### config.mk
export PLATFORM = asap7
export DESIGN_NAME = mem_port_arbiter
export DESIGN_NICKNAME = d
export VERILOG_FILES = /design/src/rtl/mem_port_arbiter.sv
export SDC_FILE = /design/constraint.sdc
export NUM_CORES = 1
export LEC_CHECK = 0
export BUFFER_PORTS_ARGS = -buffer_cell BUFx2_ASAP7_75t_R
export CAP_MARGIN = 20
export CORE_ASPECT_RATIO = 1.1
export CORE_MARGIN = 1
export CORE_UTILIZATION = 37
export CORNER = BC
export CTS_BUF_LIST = BUFx16f_ASAP7_75t_R
export DETAILED_ROUTE_END_ITERATION = 8
export PLACE_DENSITY = 0.72
export SYNTH_ARGS = -nofsm -noshare
export SYNTH_HDL_FRONTEND = slang
export SYNTH_SLANG_ARGS = --single-unit
### constraint.sdc
# times in ps, capacitances in fF
create_clock -name clk -period 195 [get_ports clk]
set_input_delay 19.5 -clock clk [delete_from_list [all_inputs] [get_ports clk]]
set_output_delay 19.5 -clock clk [all_outputs]
set_load 0.5 [all_outputs]
### src/rtl/mem_port_arbiter.sv
// Arbitrates the single MMU memory port between instruction fetch and the data stage.
// One access at a time: grant, hold strobes WAIT_CYCLES cycles, ack, one turnaround cycle.
module mem_port_arbiter #(
  parameter int unsigned WAIT_CYCLES = 2,
  parameter int unsigned CNT_W       = 4
) (
  input  logic        clk,
  input  logic        rst,
  input  logic        if_req,
  input  logic [31:0] if_addr,
  output logic [31:0] if_rdata,
  output logic        if_ack,
  input  logic        d_req,
  input  logic        d_we,
  input  logic [31:0] d_addr,
  input  logic [31:0] d_wdata,
  input  logic        d_byte,
  output logic [31:0] d_rdata,
  output logic        d_ack,
  output logic        stall_if,
  output logic        stall_d,
  output logic        mmu_read,
  output logic        mmu_write,
  output logic [31:0] mmu_addr,
  output logic [31:0] mmu_wdata,
  output logic        mmu_byte,
  input  logic [31:0] mmu_rdata
);

  typedef enum logic [1:0] {IDLE, ACCESS, DONE} state_t;

  state_t           state_q, state_d;
  logic [CNT_W-1:0] cnt_q, cnt_d;
  logic             last_d_q, last_d_d;
  logic             gnt_d_q, gnt_d_d;
  logic             grant_data;
  logic             mmu_read_q, mmu_read_d;
  logic             mmu_write_q, mmu_write_d;
  logic [31:0]      mmu_addr_q, mmu_addr_d;
  logic [31:0]      mmu_wdata_q, mmu_wdata_d;
  logic             mmu_byte_q, mmu_byte_d;
  logic             if_ack_q, if_ack_d;
  logic             d_ack_q, d_ack_d;
  logic [31:0]      if_rdata_q, if_rdata_d;
  logic [31:0]      d_rdata_q, d_rdata_d;

  always_comb begin
    state_d     = state_q;
    cnt_d       = cnt_q;
    last_d_d    = last_d_q;
    gnt_d_d     = gnt_d_q;
    grant_data  = 1'b0;
    mmu_read_d  = mmu_read_q;
    mmu_write_d = mmu_write_q;
    mmu_addr_d  = mmu_addr_q;
    mmu_wdata_d = mmu_wdata_q;
    mmu_byte_d  = mmu_byte_q;
    if_ack_d    = 1'b0;
    d_ack_d     = 1'b0;
    if_rdata_d  = if_rdata_q;
    d_rdata_d   = d_rdata_q;

    case (state_q)
      IDLE: begin
        if (d_req || if_req) begin
          // Data wins a tie unless it also took the previous grant.
          grant_data = d_req && !(if_req && last_d_q);
          if (grant_data) begin
            mmu_addr_d  = d_addr;
            mmu_wdata_d = d_wdata;
            mmu_byte_d  = d_byte;
            mmu_read_d  = ~d_we;
            mmu_write_d = d_we;
          end else begin
            mmu_addr_d  = if_addr;
            mmu_wdata_d = '0;
            mmu_byte_d  = 1'b0;
            mmu_read_d  = 1'b1;
            mmu_write_d = 1'b0;
          end
          gnt_d_d  = grant_data;
          last_d_d = grant_data;
          cnt_d    = CNT_W'(WAIT_CYCLES - 1);
          state_d  = ACCESS;
        end
      end

      ACCESS: begin
        if (cnt_q != '0) begin
          cnt_d = cnt_q - 1'b1;
        end else begin
          mmu_read_d  = 1'b0;
          mmu_write_d = 1'b0;
          if (mmu_read_q) begin
            if (gnt_d_q) d_rdata_d  = mmu_rdata;
            else         if_rdata_d = mmu_rdata;
          end
          if (gnt_d_q) d_ack_d  = 1'b1;
          else         if_ack_d = 1'b1;
          state_d = DONE;
        end
      end

      DONE: begin
        state_d = IDLE;
      end

      default: begin
        state_d = IDLE;
      end
    endcase
  end

  always_ff @(posedge clk) begin
    if (rst) begin
      state_q     <= IDLE;
      cnt_q       <= '0;
      last_d_q    <= 1'b0;
      gnt_d_q     <= 1'b0;
      mmu_read_q  <= 1'b0;
      mmu_write_q <= 1'b0;
      mmu_addr_q  <= '0;
      mmu_wdata_q <= '0;
      mmu_byte_q  <= 1'b0;
      if_ack_q    <= 1'b0;
      d_ack_q     <= 1'b0;
      if_rdata_q  <= '0;
      d_rdata_q   <= '0;
    end else begin
      state_q     <= state_d;
      cnt_q       <= cnt_d;
      last_d_q    <= last_d_d;
      gnt_d_q     <= gnt_d_d;
      mmu_read_q  <= mmu_read_d;
      mmu_write_q <= mmu_write_d;
      mmu_addr_q  <= mmu_addr_d;
      mmu_wdata_q <= mmu_wdata_d;
      mmu_byte_q  <= mmu_byte_d;
      if_ack_q    <= if_ack_d;
      d_ack_q     <= d_ack_d;
      if_rdata_q  <= if_rdata_d;
      d_rdata_q   <= d_rdata_d;
    end
  end

  assign mmu_read  = mmu_read_q;
  assign mmu_write = mmu_write_q;
  assign mmu_addr  = mmu_addr_q;
  assign mmu_wdata = mmu_wdata_q;
  assign mmu_byte  = mmu_byte_q;
  assign if_ack    = if_ack_q;
  assign d_ack     = d_ack_q;
  assign if_rdata  = if_rdata_q;
  assign d_rdata   = d_rdata_q;
  assign stall_if  = if_req & ~if_ack_q;
  assign stall_d   = d_req & ~d_ack_q;

endmodule

==> run_results.csv, run 1 <==
group,metric,value,unit
final_layout,area_delta_synth_final,41.9,%
sta,final-setup-viol-count,0,
logic_synthesis,synth.distinct_cells,24,
detailed_routing,ant_nets,0,
detailed_routing,wire_per_inst,1.90,um
cts,cts_tree,"done",
global_route,track_usage,0.0884,
cts,cts_inserted_buffers,17,
cts,cts_max_level,4,
logic_synthesis,synth_area_per_cell,0.129,um^2
final_layout,drive_gt1_frac,0.576,
logic_synthesis,synth_top_area_share,0.450,
detailed_routing,drt_iter0_markers,151,
cts,cts_sinks,140,
final_layout,finalInstanceArea,129,um^2
final_layout,finalCoreUtilization,0.534,
power,max-vdd-ir-drop,12.3,mV
final_layout,antenna_cells,0,
global_route,grt-ovfl-total,0,
sta,whs,5.81,ps
cts,cts_max_path_buffers,2,
final_layout,nets,1222,
logic_synthesis,synthesis.area,90.8,um^2
cts,cts_setup_buffers,0,
setup_path,path_common_cell,"AND4x2",
logic_synthesis,synthArstFlopShare,0,
sta,slew_headroom,0.726,
placement,hpwl,1.61,mm
sta,hold_viol,0,
hold_path,hold_path.class,"primary input to flop",
setup_path,crit_chain,"AND4x2 -> AND4x2 -> NAND2x2 -> OA211x2",
sta,rsz0062_at_grt,"false",
placement,io_buffers,268,
detailed_routing,num_vias,7745,
logic_synthesis,synth_ff_type,"DFFHQNx1",
setup_path,critical-path-max-stage-delay,39,ps
logic_synthesis,syn-num-nets,839,
setup_path,critPathBufInv,0,
power,power_density,26500,mW/mm^2
setup_path,crit_fanout,32,
logic_synthesis,synth_cells,705,
global_route,first_global_vias,7500,
final_layout,finalNonFillerCells,1221,
setup_path,worstPathArrival,231,ps
logic_synthesis,ys_seq_area_frac,0.450,
floorplan,die_w,16.9,um
detailed_routing,vias_per_cell,6.34,
power,total_power,3.41,mW
placement,placed_cell_area,111,um^2
setup_path,crit_path_end_kind,"flop",
floorplan,io-pin-count,269,
floorplan,die-area,312,um^2
logic_synthesis,ys_top_cells_by_area,"DFFHQNx1 (45%), OA211x2 (13%), AOI21x1 (8.9%)",
placement,dp_cells,1059,
cts,clk_latency,47,ps
flow_run,maxCapViolations,0,
final_layout,final_cell_mix,"BUFx2 (398), INVx1 (140), DFFHQNx1 (140), OA211x2 (98), AOI21x1 (69)",
setup_path,slowest_stage,"DFFHQNx1",
setup_path,critical_path_required,235,ps
logic_synthesis,yosysTopAreaCell,"DFFHQNx1",
floorplan,die_y,18.4,um
detailed_routing,drt-pass1-iter-count,4,
setup_path,r2r_setup_slack,4,ps
power,leakagePower,81.6,nW
sta,post-route-period-util,0.978,
sta,max_freq,5240,MHz
floorplan,core,241,um^2
global_route,grt_max_degree,48,
logic_synthesis,ys.warnings.count,1,
cts,clk_pin_slew,11,ps
sta,drv_slew,0,
detailed_routing,wl,2.32,mm
sta,post-route-min-period,191,ps
final_layout,layout_commonest_cell,"BUFx2",
setup_path,start_kind,"flop",
placement,gp_congestion,0.557,
setup_path,path_class,"flop to flop",
logic_synthesis,ys_ff_latch,140,
sta,tightest_slew,87.6,ps
global_route,grt_pass1_wl,3.63,mm
cts,clock-root-buffer,"BUFx16f",
setup_path,cp_top_family,"simple AND/OR/NAND/NOR gates",
run_status,status,"complete, no violations",
floorplan,start_util,0.376,
floorplan,num_rows,60,
detailed_routing,drc,0,
sta,fin_skew,4.29,ps
[through the flow]
step	setup WS [ps]	setup TNS, ps
after floorplan	9.28	0
after global placement	-6.53	-286
after detailed placement	-9.48	-479
after CTS	8.03	0
after global routing	0.0336	0
final	4.22	0
[power breakdown]
group	total (mW)	switching (mW)	internal (mW)	leakage, nW
clock network	1.54	0.565	0.975	7.41
registers	1.24	0.0350	1.21	22.9
logic	0.628	0.297	0.331	51.3
[worst reg2reg max path: cells and delay by family, from the launching register on]
family             cells  stage delay (ps)
AOI/OAI and AO/OA      1               44
and+or+nand+nor        3              101
DFF                    1               39
[cells by family (layout without fill, tap and decap cells)]
logic type / Yosys count / in the layout / synth area share
compound gates: 269 / 269 / 0.330
buf+inv: 203 / 599 / 0.127
flops: 140 / 140 / 0.450
simple gates: 93 / 93 / 0.0933
[area by class of cell]
type,count,area [um^2]
clock inverters,12,1.56
fillers,1197,113
clock buffers,20,6.42
inverters,141,6.18
well taps,120,3.50
repair buffers,426,31.9
multi-input cells,362,38.4
flip-flops and latches,140,40.8
[flip-flops by register name (all words and copies together) (netlist names)]
signal and flops:
if_ack 1, d_rdata 32, mmu_wdata 32, mmu_addr 32
mmu_write 1, if_rdata 32, cnt_q 4, mmu_byte 1
mmu_read 1, d_ack 1, gnt_d_q 1, state_q 2
[routing by layer]
layer,wire length [um],part of all wire,track usage,up-vias
M2,872,0.38,0.195,3956
M5,115,0.050,0.0307,0
M4,281,0.12,0.0445,147
M3,1050,0.45,0.166,530
M6,0,0,0,0
M7,0,0,0,-
M1,-,-,-,3112
[cell usage after synthesis, types with 4 or more instances]
master / instances
BUFx6f: 11
OR2x2: 33
DFFHQNx1: 140
BUFx2: 45
OR3x1: 5
BUFx3: 6
AND2x2: 37
AO21x1: 65
AND3x1: 4
AO22x1: 33
AOI21x1: 69
OA211x2: 98
INVx1: 141
[final timing paths]
path	startpoint	to	cells after the start
worst max-delay path	cnt_q[1]$_SDFFE_PP0P_	d_rdata[29]$_SDFFE_PP0P_	4
worst min-delay path	mmu_rdata[21]	if_rdata[21]$_SDFFE_PP0P_	3
worst max register to register	cnt_q[1]$_SDFFE_PP0P_	d_rdata[29]$_SDFFE_PP0P_	4
worst min register to register	cnt_q[3]$_SDFFE_PP0P_	cnt_q[3]$_SDFFE_PP0P_	2
[timing repair]
action,CTS,global route
endpoints found under the setup margin,64,12
endpoints found under the hold margin,131,5
hold buffers,125,5
resized for setup,1,0
pin swaps,2,9
(Power assumes the default switching activity.)
==> inputs of run 2 (changes only) <==
--- a/config.mk
+++ b/config.mk
@@ -5,7 +5,6 @@
 export SDC_FILE = /design/constraint.sdc
 export NUM_CORES = 1
 export LEC_CHECK = 0
-export BUFFER_PORTS_ARGS = -buffer_cell BUFx2_ASAP7_75t_R
 export CAP_MARGIN = 20
 export CORE_ASPECT_RATIO = 1.1
 export CORE_MARGIN = 1
@@ -13,7 +12,9 @@
 export CORNER = BC
 export CTS_BUF_LIST = BUFx16f_ASAP7_75t_R
 export DETAILED_ROUTE_END_ITERATION = 8
-export PLACE_DENSITY = 0.72
+export DONT_BUFFER_PORTS = 1
+export PLACE_DENSITY = 0.62
+export RECOVER_POWER = 100
 export SYNTH_ARGS = -nofsm -noshare
 export SYNTH_HDL_FRONTEND = slang
 export SYNTH_SLANG_ARGS = --single-unit
==> constraint.sdc (replaced) <==
# times in ps, capacitances in fF
create_clock -name clk -period 240 [get_ports clk]
set_input_delay 24 -clock clk [delete_from_list [all_inputs] [get_ports clk]]
set_output_delay 24 -clock clk [all_outputs]
set_load 0.5 [all_outputs]
==> run 2 against run 1 <==
Compared with the run above:
- the run now ends with negative hold slack unresolved
- maximum frequency down 18%
- global-route usage down 0.47 points
- sequential power down 19%
- hold slack worse by 8.1 ps
- setup slack better by 2.6 ps
- total power down 24%
- core utilization down 5.6 points
- first-iteration DRC count up 1.3%
- combinational power down 31%
- largest power group unchanged
==> run_results.csv, run 2 (synthesized netlist as in run 1, its figures left out) <==
group,metric,value,unit
sta,tightest_slew,145,ps
cts,clk_pin_slew,11,ps
final_layout,antenna_cells,0,
sta,slew_headroom,0.548,
detailed_routing,drt_iter0_markers,153,
hold_path,min-delay-start,"if_addr[0]",
sta,post-route-min-period,233,ps
power,power_density,22300,mW/mm^2
setup_path,reg2reg_to,"mmu_wdata[15]$_SDFFE_PP0P_",
global_route,grt_pass1_wl,3.40,mm
power,leakagePower,71.1,nW
sta,max_freq,4290,MHz
sta,final-setup-viol-count,0,
floorplan,core,241,um^2
sta,finalSetupTns,0,ps
detailed_routing,drc,0,
floorplan,start_util,0.376,
power,combPwrFrac,0.168,
final_layout,finalCoreUtilization,0.478,
hold_path,hold_end,"mmu_addr[0]$_SDFFE_PP0P_",
setup_path,path_class,"flop to flop",
setup_path,critical_path_required,282,ps
detailed_routing,wire_per_inst,2.18,um
placement,gp_congestion,0.561,
final_layout,layout_commonest_cell,"BUFx2",
setup_path,crit_fanout,34,
final_layout,drive_gt1_frac,0.503,
detailed_routing,wl,2.31,mm
hold_path,holdPathStages,4,
setup_path,worstPathArrival,275,ps
cts,cts_tree,"done",
setup_path,worst_r2r_startpoint,"state_q[1]$_SDFFE_PP0P_",
final_layout,final_cell_mix,"BUFx2 (260), INVx1 (140), DFFHQNx1 (140), OA211x2 (98), AOI21x1 (69)",
power,max-vdd-ir-drop,9.10,mV
placement,io_buffers,0,
sta,drv_slew,0,
cts,cts_max_level,4,
floorplan,num_rows,60,
hold_path,hold_path.class,"primary input to flop",
sta,post-route-period-util,0.972,
setup_path,critPathLaunch,"state_q[1]$_SDFFE_PP0P_",
run_status,violations,"negative hold slack",
cts,cts_resized,0,
cts,clk_latency,51,ps
power,clockPowerShare,0.439,
floorplan,io-pin-count,269,
detailed_routing,drt-pass1-iter-count,4,
cts,cts_sinks,140,
flow_run,maxCapViolations,0,
setup_path,crit_path_end_kind,"flop",
global_route,track_usage,0.0837,
detailed_routing,vias_per_cell,6.90,
power,p_sw_frac,0.261,
detailed_routing,ant_nets,0,
power,sequentialPowerShare,0.393,
global_route,grt-ovfl-total,0,
power,p_sw,0.671,mW
cts,cts_max_path_buffers,2,
sta,whs,-2.31,ps
detailed_routing,num_vias,7322,
floorplan,die_w,16.9,um
setup_path,r2r_setup_slack,7,ps
sta,fin_skew,9.15,ps
placement,hpwl,1.51,mm
global_route,first_global_vias,6570,
cts,clock-root-buffer,"BUFx16f",
floorplan,die-area,312,um^2
cts,cts_inserted_buffers,17,
sta,hold_viol,2,
setup_path,start_kind,"flop",
run_status,status,"complete, but fails checks",
final_layout,nets,1063,
floorplan,die_y,18.4,um
setup_path,worst-r2r-cell-count,4,
power,p_int,1.90,mW
sta,rsz0062_at_grt,"false",
global_route,grt_max_degree,103,
final_layout,area_delta_synth_final,27.0,%
[run 2: cell count changes in the layout (fill, tap and decap cells not counted), sizes merged]
cell	delta
BUF	-161
CKINVDC	-2
INV	+3
[run 2: worst max-delay path by stage]
stage / end / slack (ps) / depth (start not counted)
after global routing: d_rdata[18]$_SDFFE_PP0P_ / 2 / 5
after global placement: mmu_wdata[18]$_SDFFE_PP0P_ / 20 / 4
after floorplan: if_rdata[29]$_SDFFE_PP0P_ / 54 / 7
after CTS: d_rdata[30]$_SDFFE_PP0P_ / 10 / 5
after detailed placement: mmu_wdata[10]$_SDFFE_PP0P_ / 15 / 4
final: mmu_wdata[15]$_SDFFE_PP0P_ / 7 / 4
[run 2: worst max-delay path, cell delays in order (launching register included)]
cell      delay (ps)
DFFHQNx1          52
OA211x2           53
OA211x2           59
AO22x1            35
AND2x2            16
[run 2: power by group through the flow]
stage	combinational (mW)	sequential (mW)	clock, mW
after floorplan	0.320	1.03	0
after global placement	0.323	1.03	0
after detailed placement	0.327	1.04	0
after CTS	0.400	1.01	1.14
after global routing	0.454	1.01	1.17
final	0.433	1.01	1.13
[run 2: per-layer routing]
layer  track usage  part of all wire  routed length [um]  vias to the layer above
M7               0                 0                   0                        -
M6               0                 0                   0                        0
M5          0.0350             0.060                 138                        0
M4          0.0478              0.14                 312                      142
M3           0.159              0.47                1080                      591
M2           0.172              0.34                 779                     3796
M1               -                 -                   -                     2793
[run 2: final cells by class]
cell class / count / area, um^2
Clock buffer: 18 / 5.77
Clock inverter: 13 / 0.933
Fill cell: 1037 / 126
Inverter: 141 / 6.18
Multi-Input combinational cell: 362 / 38.4
Sequential cell: 140 / 40.8
Tap cell: 120 / 3.50
Timing Repair Buffer: 267 / 19.7
[run 2: metrics by stage]
stage	total power [mW]	hold slack, ps	area (um^2)	setup slack (ps)	instances
after floorplan	1.35	28.1	90.8	54.3	705
after global routing	2.64	0.0137	115	1.75	1061
after detailed placement	1.36	23.3	90.1	14.9	774
final	2.58	-2.31	115	6.83	1061
after global placement	1.36	24.0	90.1	20.0	774
after CTS	2.55	-12.8	109	9.74	967
[run 2: repair_timing]
action / in CTS / in global routing
hold buffers: 162 / 94
endpoints found under the hold margin: 135 / 62
setup endpoints to repair: 0 / 19
setup buffers: 0 / 0
